### src/rtl/q_pkg.sv
// Shared types and constants for the queue_cntrl pop-side reader.
// The skid buffer depth also sets the credit limit on outstanding words.
package q_pkg;

    localparam int SKID_DEPTH = 2;

    // Skid occupancy; also wide enough for occupancy plus one in-flight pop.
    typedef logic [1:0] occ_t;

    localparam occ_t OCC_MAX = occ_t'(SKID_DEPTH);

endpackage

### src/rtl/queue_reader_skid.sv
// Two-entry register FIFO holding words returned by the queue until
// downstream accepts them. Push and pop may happen in the same cycle.
module queue_reader_skid
    import q_pkg::*;
#(
    parameter int W = 32
) (
    input  logic         clk,
    input  logic         arst,
    input  logic         i_push,
    input  logic [W-1:0] i_push_data,
    input  logic         i_pop,
    output logic         o_valid,
    output logic [W-1:0] o_data,
    output occ_t         o_occ
);

    logic [W-1:0] r_mem [SKID_DEPTH];
    logic         r_wr_ptr;
    logic         r_rd_ptr;
    occ_t         r_occ;

    // NOTE: the entries are reset too, so o_data reads zero after reset;
    // at two entries that costs nothing worth avoiding.
    always_ff @(posedge clk or posedge arst) begin
        if (arst) begin
            for (int i = 0; i < SKID_DEPTH; i++) begin
                r_mem[i] <= '0;
            end
            r_wr_ptr <= 1'b0;
            r_rd_ptr <= 1'b0;
            r_occ    <= '0;
        end else begin
            if (i_push) begin
                r_mem[r_wr_ptr] <= i_push_data;
                r_wr_ptr        <= ~r_wr_ptr;
            end
            if (i_pop) begin
                r_rd_ptr <= ~r_rd_ptr;
            end
            r_occ <= r_occ + occ_t'(i_push) - occ_t'(i_pop);
        end
    end

    assign o_valid = (r_occ != '0);
    assign o_data  = r_mem[r_rd_ptr];
    assign o_occ   = r_occ;

endmodule

### src/rtl/queue_reader.sv
// Pop-side initiator for queue_cntrl: pops against the empty flag, captures
// read data one cycle later and presents it on a valid/ready interface.
module queue_reader
    import q_pkg::*;
#(
    parameter int W = 32
) (
    input  logic         clk,
    input  logic         arst,
    input  logic         i_empty,
    output logic         o_pop,
    input  logic [W-1:0] i_pop_data,
    output logic         o_valid,
    output logic [W-1:0] o_data,
    input  logic         i_ready,
    output logic         o_idle
);

    logic r_inflight;
    occ_t w_occ;
    occ_t w_cnt;
    logic w_valid;
    logic w_deq;

    // Credits: a skid slot is owed to every word held or still on its way back.
    assign w_cnt = w_occ + occ_t'(r_inflight);
    assign w_deq = w_valid & i_ready;
    assign o_pop = ~arst & ~i_empty & ((w_cnt < OCC_MAX) | w_deq);

    // NOTE: sequential state uses non-blocking assignments so every flop
    // samples pre-edge values regardless of block evaluation order.
    always_ff @(posedge clk or posedge arst) begin
        if (arst) begin
            r_inflight <= 1'b0;
        end else begin
            r_inflight <= o_pop;
        end
    end

    queue_reader_skid #(
        .W (W)
    ) u_skid (
        .clk         (clk),
        .arst        (arst),
        .i_push      (r_inflight),
        .i_push_data (i_pop_data),
        .i_pop       (w_deq),
        .o_valid     (w_valid),
        .o_data      (o_data),
        .o_occ       (w_occ)
    );

    assign o_valid = w_valid;
    assign o_idle  = ~r_inflight & (w_occ == '0);

endmodule

### config.mk
export PLATFORM = ihp-sg13g2
export DESIGN_NAME = queue_reader
export DESIGN_NICKNAME = d
export VERILOG_FILES = /design/src/rtl/q_pkg.sv /design/src/rtl/queue_reader_skid.sv /design/src/rtl/queue_reader.sv
export SDC_FILE = /design/constraint.sdc
export NUM_CORES = 1
export LEC_CHECK = 0
export BUFFER_PORTS_ARGS = -buffer_cell sg13g2_buf_2
export CORE_UTILIZATION = 54
export DETAILED_ROUTE_END_ITERATION = 10
export PLACE_DENSITY = 0.81
export SLEW_MARGIN = 20
export SYNTH_ARGS = -nofsm -noshare
export SYNTH_HDL_FRONTEND = slang
export SYNTH_SLANG_ARGS = --single-unit
### constraint.sdc
create_clock -name clk -period 1.7 [get_ports clk]
set_input_delay 0.085 -clock clk [delete_from_list [all_inputs] [get_ports clk]]
set_output_delay 0.085 -clock clk [all_outputs]
set_load 0.005 [all_outputs]
* After elaboration in Yosys (flattened, before gate mapping) *
Cells that the tools add are included.

storage, ports and cells
  register bits after elaboration = 69
  latch bits = 0
  RAM bits = 0
  bits in read-only memories = 0
  input port bits = 36
  output and inout bits = 35
  word-level logic and storage cells = 33
  memories = 0

cells by class
  add/sub/neg operators = 2
  multiply operators = 0
  div/mod/pow operators = 0
  $lt $le $gt $ge = 4
  equality and inequality tests = 0
  shift operators = 0
  muxes and demuxes = 6
  bitwise gates (word level) = 12
  reduce and logical (&&, ||, !) cells = 3

operator list
  kind                                                       count
  two-way mux 32 bit                                         4
  bitwise mux 64 bit                                         1
  demux 32 bit (select 1 bit)                                1
  NOT 1 bit                                                  5
  AND 1 bit                                                  4
  greater-or-equal comparator 2 bit (second input constant)  2
  NOT 1 -> 2 bit                                             2
  adder 2 x 1 -> 2 bit                                       1
  logical NOT 2 bit                                          1
  < comparator 2 x 1 -> 1 bit (second input constant)        1
  < comparator 2 bit (second input constant)                 1
  nonzero test 2 bit                                         1
  subtractor 2 x 1 -> 2 bit                                  1
  logical AND 1 bit                                          1
  OR 1 bit                                                   1

* Logic depth before layout (Yosys ltp) *
Gate-level depths: netlist of the first run.

  depth after elaboration = 6
  depth in mapped cells = 5

* Modules after synthesis *
Synthesis of the first run repeated with hierarchy kept, for this count alone.

unflattened totals
  cell total of the unflattened synthesis = 196
  area total of the unflattened synthesis = 5621.0 um2

modules (own cells, without submodules)
  module             times used  cells each  area an instance (um2)  seq. area each (um2)
  queue_reader_skid  1           187         5501.3                  3331.2
  queue_reader       1           9           119.8                   49.0

* Least setup slack after synthesis of the first run *
OpenSTA, ideal clock, no wires.

  path type = register to register
  from = register r_inflight
  to = register u_skid.r_mem[32] in the netlist's numbering
  setup time = 122 ps
  arrival time = 714 ps
  setup slack = 865 ps
  stages on the path, launching flop included = 6
  path buffers = 3
  period minus slack after synthesis = 835 ps
  path through = dfrbpq_1 > buf_16 > nor2b_2 > buf_8 > buf_16 > mux2_1

RTL lines
  what                             RTL line                 RTL
  from (decl)                      queue_reader.sv:19       logic r_inflight;
  from (signal assigned)           queue_reader.sv:36       r_inflight <= o_pop;
  to (signal, indexed assignment)  queue_reader_skid.sv:35  r_mem[r_wr_ptr] <= i_push_data;
  to (decl)                        queue_reader_skid.sv:18  logic [W-1:0] r_mem [SKID_DEPTH];

* Worst setup path in the final report of the first run *
  from = input i_empty
  to = output o_pop

on the way
  cells in the longest elaborated chain, start to end = 3

ends and longest elaborated chain
  what                     RTL line            RTL
  from (decl)              queue_reader.sv:10  input logic i_empty,
  NOT 1 bit                queue_reader.sv:28  assign o_pop = ~arst & ~i_empty & ((w_cnt < OCC_MAX) | w_deq);
  AND 1 bit (2 in series)  queue_reader.sv:28
  to (decl)                queue_reader.sv:11  output logic o_pop,

No other way between the ends.

==> metrics.txt, run 1 <==
outcome finished, violations left; failing checks max-fanout violations; period utilisation layout 0.753; Peak VDD IR 0.00823 V; Initial Utilization 0.566; CP required 1.62 ns; DRT antenna net count 0; Die Ht 137 um; share of cells above drive strength 1 0.272; post-cts repair resize count 0; distinct cell type count after synthesis 19; Worst Tran Pin Value 0.238 ns; clk sinks 69; io pins 71; max-fanout violation count 1; leakage power 244 nW; post-synth net total 235; Setup-failing EPs final 0; CTS buffer count 17; root buffer cell buf_4; Metal3 usage 0.108; CTS Hold Bufs 36; Core Footprint 10000 um^2; number of DRC markers in iteration 0 104; DR pass1 iterations 4; via count 1913; die extent in x 137 um; Worst Path Arrival 1.20 ns; port bufs 70; WL Metal2 5.04 mm; Slew HR 0.905; all-layer global routing usage 0.0696; area taken by multi-input logic gates 1950 um^2; DR WL/cell 26.3 um; Yosys reg bits 69; vias per cell 5.53; fin crit period 1.28 ns; max_cap viols 0; worst-skew pair later-pin latency 0.33 ns; RSZ-0062 raised after global routing no; worst clock skew 0.00506 ns; Mapped Area 5660 um^2; final WL 9.09 mm; gr ovfl total 0; H-tree levels 4; Metal3 wire len 4.00 mm; worst hold margin 0.0398 ns; vias in the first global route 2224; post-CTS setup repair buffer count 0; row count 26; area occupied by registers 3380 um^2; Power Density 892 nW/um^2; synthesized netlist cell count 199; Metal4 Usage GRT 0; clock buffer depth 2; Hold Fails Final Rpt 0; post-route DRC violation count 0; synthesized area per cell 28.4 um^2; Final #Nets 373; Ys Warns 1; n_diodes 0; Tapcells 0; TNS Setup 0 ns; first-pass GRT wire length 14.4 mm; Fill cells 388; crit start category input port; WL Metal4 47 um; max-slew violation count 0; Die ar. 18900 um^2; Fmax 781 MHz; post-synthesis sequential area ratio 0.597; Worst Hold Class in -> async; crit path max fanout 2; CTS tree done; initial antenna violation count 0; crit path kind in -> out; crit end category output pin; area grow syn2layout 27.4%; HPWL Detailed 6.78 mm; Final Wtd Congestion 0.508; Top Usage Layer GRT Metal2; Clock Pin Slew Worst Setup and Hold Paths 0.03 ns; GR Util Metal2 0.179; largest net degree at the start of global routing 17
==> cell type report <==
| type | count | area share |
|---|---|---|
| clock inverters | 11 | 0.00831 |
| clock buffers | 17 | 0.0544 |
| flip-flops and latches | 69 | 0.469 |
| repair buffers | 131 | 0.196 |
| multi-input cells | 115 | 0.271 |
| inverters | 3 | 0.00227 |
==> cells by family after synthesis <==
logic type / Yosys count / synth area share
xor gates and xnor gates: 4 / 0.0103
muxes: 97 / 0.312
DFF: 69 / 0.597
and+or+nand+nor: 11 / 0.0170
AOI/OAI and AO/OA: 3 / 0.00577
buffers and inverters: 15 / 0.0580
==> synthesized netlist by cell type <==
library cell	count	share of area
a221oi_1	1	0.0026
o21ai_1	1	0.0016
buf_16	4	0.032
mux2_1	95	0.30
buf_8	4	0.017
mux2_2	2	0.0071
a21oi_1	1	0.0016
inv_1	3	0.0029
nand2_1	3	0.0038
nor2b_1	1	0.0016
and2_1	1	0.0016
dfrbpq_1	69	0.60
xnor2_1	3	0.0077
nand2_2	1	0.0019
buf_2	4	0.0064
nor2b_2	1	0.0022
nor2_1	2	0.0026
xor2_1	1	0.0026
or2_1	2	0.0032
==> cell usage in the layout (no fill, tap or decap) <==
cell and count:
nand2_1 3, or2_1 2, nor2b_1 1, mux2_2 2, buf_1 22, o21ai_1 1
mux2_1 95, buf_4 1, a221oi_1 1, buf_8 16, xor2_1 1, xnor2_1 3
nor2_1 2, inv_1 14, buf_2 73, nor2b_2 1, and2_1 1, dlygate4sd3_1 36
a21oi_1 1, dfrbpq_1 69, nand2_2 1
==> metal layers <==
metal   share of wire  up-vias
Metal3           0.44       10
Metal4         0.0052        0
Metal1              -     1050
Metal5              0        -
Metal2           0.55      853
==> worst max-delay path, cell delays in order <==
cell           delay (ns)
dlygate4sd3_1        0.36
buf_2                0.07
or2_1                0.10
dlygate4sd3_1        0.37
a21oi_1              0.10
buf_2                0.11
==> flip-flops by register name, indices dropped and copies added (netlist names) <==
| register | count |
|---|---|
| r_inflight | 1 |
| u_skid.o_occ | 2 |
| u_skid.r_mem | 64 |
| u_skid.r_rd_ptr | 1 |
| u_skid.r_wr_ptr | 1 |
==> where the power goes <==
group,internal [mW],total (mW),switching [mW]
sequential,3.26,3.54,0.281
combinational,1.17,1.72,0.550
clock,0.727,1.17,0.440
==> per-stage QoR <==
stage | total power [mW] | utilization | instance area, um^2 | instances | setup slack [ns]
CTS | 6.49 | 0.721 | 7210 | 346 | 0.432
detailed placement | 5.26 | 0.617 | 6170 | 282 | 0.496
global placement | 5.22 | 0.617 | 6170 | 282 | 0.526
global route | 6.77 | 0.721 | 7210 | 346 | 0.353
finish | 6.43 | 0.721 | 7210 | 346 | 0.420
floorplan | 4.65 | - | 5660 | 199 | 0.203
==> path summary, 6_finish.rpt <==
kind / startpoint / depth (start not counted) / end / slack [ns]
worst max-delay path: i_empty / 6 / o_pop / 0.42
worst min-delay path: arst / 2 / u_skid.r_mem[54] / 0.04
worst max register to register: r_inflight / 4 / u_skid.r_mem[59] / 0.48
worst min register to register: u_skid.r_wr_ptr / 1 / u_skid.r_wr_ptr / 0.31
max in group asynchronous: arst / 4 / u_skid.r_mem[14] / 1.12
min in group clk: u_skid.r_wr_ptr / 1 / u_skid.r_wr_ptr / 0.31
Note: power is estimated with default switching activity, not from simulation.
==> run 2: changes to the inputs <==
Settings changed: ABC_AREA set to 1, CORE_UTILIZATION 54 to 49, PLACE_DENSITY 0.81 to 0.77.
Clock period 1.7 ns to 1.1 ns, I/O delays scaled along.
==> metrics.txt, run 2 <==
Mapped Area 5780 um^2 (+2.1%); Yosys top cell area share 0.585 (-0.0126); Final Non-Filler Cells 455 (+32%); combinational share of power 0.270 (+0.003); post-synth net total 335 (+43%); gr ovfl total 0 (unchanged); Ys Warns 1 (unchanged); Top reg by flops u_skid.r_mem; Worst R2R Setup Slack 0.08 ns (-0.40 ns); die extent in x 144 um (+4.5%); top cell type by total area after synthesis dfrbpq_1; HPWL Detailed 7.41 mm (+9.3%); Final Wtd Congestion 0.488 (-3.9%); synthesized area per cell 19.3 um^2 (-32%); switching pwr 2.27 mW (+78%); Worst Hold Class in -> async; CP required 1.04 ns (-0.58 ns); clock power share 0.184 (+0.002); R2R Path Start r_inflight; crit path kind reg -> out; clock buffer depth 2 (unchanged); Worst Tran Pin Value 0.230 ns (-0.00762 ns); RSZ-0062 raised after global routing yes; all-layer global routing usage 0.0714 (+0.00181); Final Core Density 0.646 (-0.0748); commonest cells after routing, fill and taps aside buf_2, nand2_1, dfrbpq_1; share of cells above drive strength 1 0.226 (-0.0453); distinct cell type count after synthesis 13 (-6); Max stage delay cell, worst path dfrbpq_2; CTS buffer count 17 (unchanged); Main synth FF type dfrbpq_1; crit start category flop; Worst R2R Path Depth 4 (unchanged); max FFs per register 64 (unchanged); crit path max fanout 8 (+6); Power Density 1350 nW/um^2 (+52%); Crit path largest cell delay 0.22 ns (-0.15 ns); Slew HR 0.908 (+0.00304); io pins 71 (unchanged); Worst Path Arrival 0.98 ns (-0.22 ns); outcome finished, violations left; Fill cells 565 (+46%); max-slew violation count 0 (unchanged); Initial Utilization 0.506 (-0.0601); row count 28 (+7.7%); post-CTS setup repair buffer count 0 (unchanged); Peak VDD IR 0.0123 V (+49%); Die Ht 144 um (+4.5%); Yosys reg bits 69 (unchanged); largest net degree at the start of global routing 17 (unchanged); critical path, cell by cell buf_4 > mux2_1 > buf_2; Core Footprint 11400 um^2 (+14%); cell total after placement 392 (+39%); Reg power frac 0.546 (-0.005); max-fanout violation count 1 (unchanged); via count 2469 (+29%); Final #Nets 482 (+29%); DRT antenna net count 0 (unchanged); Die ar. 20600 um^2 (+9.3%); max_cap viols 0 (unchanged); DR WL/cell 22.4 um (-15%); TNS Setup 0 ns (unchanged); worst clock skew 0.00200 ns (-0.00306 ns); number of buffers and inverters on the critical path 2 (-2); leakage power 309 nW (+27%); Tapcells 0 (unchanged); n_diodes 0 (unchanged); vias per cell 5.43 (-1.9%); first-pass GRT wire length 16.0 mm (+11%); Setup-failing EPs final 0 (unchanged); clk sinks 69 (unchanged); Synth area leaders dfrbpq_1, mux2_1, o21ai_1; top cells by count, synth dfrbpq_1, nand2_1, o21ai_1; vias in the first global route 2590 (+16%); fin crit period 1.03 ns; CP delay by family, top buffers and inverters; Clock Pin Slew Worst Setup and Hold Paths 0.03 ns (about the same); area grow syn2layout 27.7%; final WL 10.2 mm (+12%); failing checks max-fanout violations; cell-internal power 7.72 mW (+50%); CTS tree done; period utilisation layout 0.939; switching fraction of total power 0.227 (+0.0294); crit end category output pin; port bufs 70 (unchanged); Hold Fails Final Rpt 0 (unchanged); synthesized netlist cell count 299 (+50%); number of DRC markers in iteration 0 60 (-42%); Fmax 968 MHz; initial antenna violation count 0 (unchanged); post-route DRC violation count 0 (unchanged); commonest non-fill, non-tap cell in the layout buf_2; Tot Pwr 9.99 mW (+55%); root buffer cell buf_4; worst-skew pair later-pin latency 0.33 ns (about the same); post-synthesis sequential area ratio 0.585 (-0.0126); DR pass1 iterations 4 (unchanged); H-tree levels 4 (unchanged); Reg2Reg Capture Point r_inflight
run 2: cells by family after synthesis:
family	count (synthesis)	synth area share
buf+inv	53	0.105
mux	32	0.100
flops	69	0.585
xor+xnor	5	0.0126
simple gates	75	0.0954
compound gates	65	0.102
run 2: worst max-delay path by stage:
stage                         start  depth (start not counted)                to  slack (ns)
CTS                      r_inflight                          4             o_pop       0.009
floorplan                      arst                          3        r_inflight        0.16
global route        u_skid.r_rd_ptr                          3        o_data[27]       -0.01
finish              u_skid.r_rd_ptr                          3        o_data[27]        0.07
detailed placement       r_inflight                          4  u_skid.r_mem[21]        0.20
global placement    u_skid.r_rd_ptr                          3        o_data[28]        0.22
run 2: per-stage QoR:
step           setup WS, ns  area (um^2)  hold slack (ns)
6_report             0.0673         7380           0.0291
2_1_floorplan         0.156         5780            0.167
5_1_grt             -0.0118         7380          0.00955
3_3_place_gp          0.224         6330            0.246
3_5_place_dp          0.197         6330            0.250
4_1_cts             0.00946         7370           0.0243
run 2: repair_timing:
| action | 4_1_cts | 5_1_grt |
|---|---|---|
| endpoints found under the hold margin | 68 | 0 |
| hold buffers | 35 | 0 |
| setup endpoints to repair | 28 | 8 |
| pin swaps | 0 | 0 |
| resized for setup | 8 | 4 |
run 2: area by class of cell:
cell class,count,area (um^2),area share
repair buffers,146,1550,0.211
clock inverters,11,59.9,0.00811
clock buffers,17,392,0.0531
flip-flops and latches,69,3390,0.458
multi-input cells,177,1800,0.244
inverters,35,192,0.0260
run 2: power groups by stage:
stage,combinational [mW],sequential [mW],clock (mW)
after floorplan,1.85,5.34,0
after global placement,2.55,5.45,0
after detailed placement,2.61,5.47,0
after CTS,2.74,5.46,1.87
after global routing,3.00,5.55,1.98
final,2.70,5.46,1.84
run 2: routing by layer:
layer | up-vias | routed length (um) | global-route usage
Metal2 | 1111 | 5680 | 0.184
Metal4 | 0 | 145 | 0
Metal5 | - | 0 | 0
Metal1 | 1328 | - | -
Metal3 | 30 | 4360 | 0.110
run 2: tightest hold or removal path: cells and delay by family:
family,cells,cell delay (ns)
buffers and inverters,3,0.20
==> run 3: changes to the inputs <==
Settings changed: CORE_UTILIZATION 49 to 45, PLACE_DENSITY 0.77 to 0.72.
==> metrics.txt, run 3 (synthesis results as in run 2) <==
outcome finished, violations left; failing checks max-fanout violations; cell area after layout 7490 um^2 (+1.5%); Final Wtd Congestion 0.503 (+3.0%); Hold Fails Final Rpt 0 (unchanged); CTS buffer count 17 (unchanged); DR pass1 iterations 4 (unchanged); root buffer cell buf_4; Peak VDD IR 0.0116 V (-5.8%); worst-skew pair later-pin latency 0.33 ns (about the same); max-fanout violation count 1 (unchanged); share of cells above drive strength 1 0.220 (-0.00681); Max stage delay cell, worst path dlygate4sd3_1; Tot Pwr 10.2 mW (+1.7%); Die Ht 148 um (+3.3%); HPWL Detailed 7.50 mm (+1.2%); crit path max fanout 7 (-1); clock buffer depth 2 (unchanged); Crit path largest cell delay 0.39 ns (+0.17 ns); commonest cells after routing, fill and taps aside buf_2, nand2_1, dfrbpq_1; crit start category flop; die extent in x 148 um (+3.3%); Worst R2R Path Depth 4 (unchanged); leakage power 364 nW (+18%); final WL 10.0 mm (-1.3%); all-layer global routing usage 0.0660 (-0.00540); H-tree levels 4 (unchanged); Slew HR 0.913 (+0.00518); max_cap viols 0 (unchanged); Final #Nets 487 (+1.0%); Fill cells 638 (+13%); critical path, cell by cell nand2_1 > xnor2_1 > a21oi_2 > dlygate4sd3_1; Die ar. 22000 um^2 (+6.7%); period utilisation layout 0.935 (-0.00414); commonest non-fill, non-tap cell in the layout buf_2; n_diodes 0 (unchanged); Final Non-Filler Cells 460 (+1.1%); Worst Hold Class in -> async; Fmax 973 MHz (+0.44%); Worst R2R Setup Slack 0.07 ns (about the same); cell total after placement 394 (+0.51%); crit path kind reg -> reg; largest net degree at the start of global routing 17 (unchanged); fin crit period 1.03 ns (-0.00455 ns); first-pass GRT wire length 15.9 mm (-0.81%); CTS tree done; crit end category flop; dpl cell area 6330 um^2 (about the same); initial antenna violation count 0 (unchanged); R2R Path Start r_inflight; area occupied by registers 3380 um^2 (about the same); Power Density 1360 nW/um^2 (+0.22%); Reg2Reg Capture Point r_inflight; Worst Tran Pin Value 0.217 ns (-0.0130 ns); Core Footprint 12400 um^2 (+8.2%); area taken by multi-input logic gates 1800 um^2 (unchanged); max FFs per register 64 (unchanged); worst clock skew 0.00469 ns (+0.00269 ns); max-slew violation count 0 (unchanged); post-route DRC violation count 0 (unchanged); Tapcells 0 (unchanged); CP delay by family, top buffers and inverters; number of DRC markers in iteration 0 126 (+110%); Initial Utilization 0.467 (-0.0382); io pins 71 (unchanged); port bufs 70 (unchanged); DR WL/cell 21.8 um (-2.3%); vias in the first global route 2624 (+1.3%); worst hold margin 0.100 ns (+0.0712 ns); clk sinks 69 (unchanged); Worst Path Arrival 1.24 ns (+0.26 ns); Top reg by flops u_skid.r_mem; gr ovfl total 0 (unchanged); via count 2468 (-0.041%); number of buffers and inverters on the critical path 1 (-1); DRT antenna net count 0 (unchanged); Clock Pin Slew Worst Setup and Hold Paths 0.03 ns (about the same); area grow syn2layout 29.6%; Setup-failing EPs final 0 (unchanged); vias per cell 5.37 (-1.1%); CP required 1.31 ns (+0.27 ns); row count 29 (+3.6%)
-- run 3: changes by cell type in the layout (fill, tap and decap cells not counted) --
| cell | delta |
|---|---|
| buf_4 | -2 |
| dfrbpq_1 | +1 |
| buf_8 | +6 |
| buf_2 | -5 |
| buf_1 | +6 |
| dfrbpq_2 | -1 |
-- run 3: tightest hold or removal path, delay by kind of cell --
family,cells,cell delay [ns]
buf+inv,3,0.27
-- run 3: how the worst max path moves through the flow --
stage          depth (start not counted)  slack [ns]             from          endpoint
4_1_cts                                3       -0.01  u_skid.r_rd_ptr        o_data[25]
6_report                               4        0.07       r_inflight        r_inflight
5_1_grt                                4      -0.007  u_skid.r_rd_ptr        o_data[26]
3_3_place_gp                           3        0.19  u_skid.r_rd_ptr        o_data[30]
2_1_floorplan                          3        0.16             arst        r_inflight
3_5_place_dp                           4        0.16       r_inflight  u_skid.r_mem[28]
-- run 3: through the flow --
stage | setup slack (ns) | util | setup TNS, ns
floorplan | 0.156 | - | 0
global placement | 0.189 | 0.512 | 0
detailed placement | 0.156 | 0.512 | 0
CTS | -0.0117 | 0.595 | -0.0773
global route | -0.00654 | 0.606 | -0.0100
finish | 0.0719 | 0.606 | 0
-- run 3: what timing repair did --
action,CTS,global route
pin swaps,0,0
endpoints found under the setup margin,32,32
hold endpoints to repair,68,0
setup buffers,0,3
cloned,0,0
hold buffers,35,0
gates resized for setup,4,12
-- run 3: layout make-up --
class | instances | area share
clock buffers | 17 | 0.0523
multi-input cells | 177 | 0.240
repair buffers | 151 | 0.222
inverters | 35 | 0.0257
flip-flops and latches | 69 | 0.452
clock inverters | 11 | 0.00799
-- run 3: where the power goes --
part / switching, mW / internal [mW]
Clock: 0.676 / 1.12
Combinational: 1.17 / 1.73
Sequential: 0.418 / 5.05
Total: 2.26 / 7.90
-- run 3: layer usage --
layer	up-vias	share of wire	wire, um	GRT usage
Metal5	-	0	0	0
Metal4	0	0.023	227	0
Metal3	36	0.44	4430	0.108
Metal2	1098	0.54	5390	0.162
Metal1	1334	-	-	-
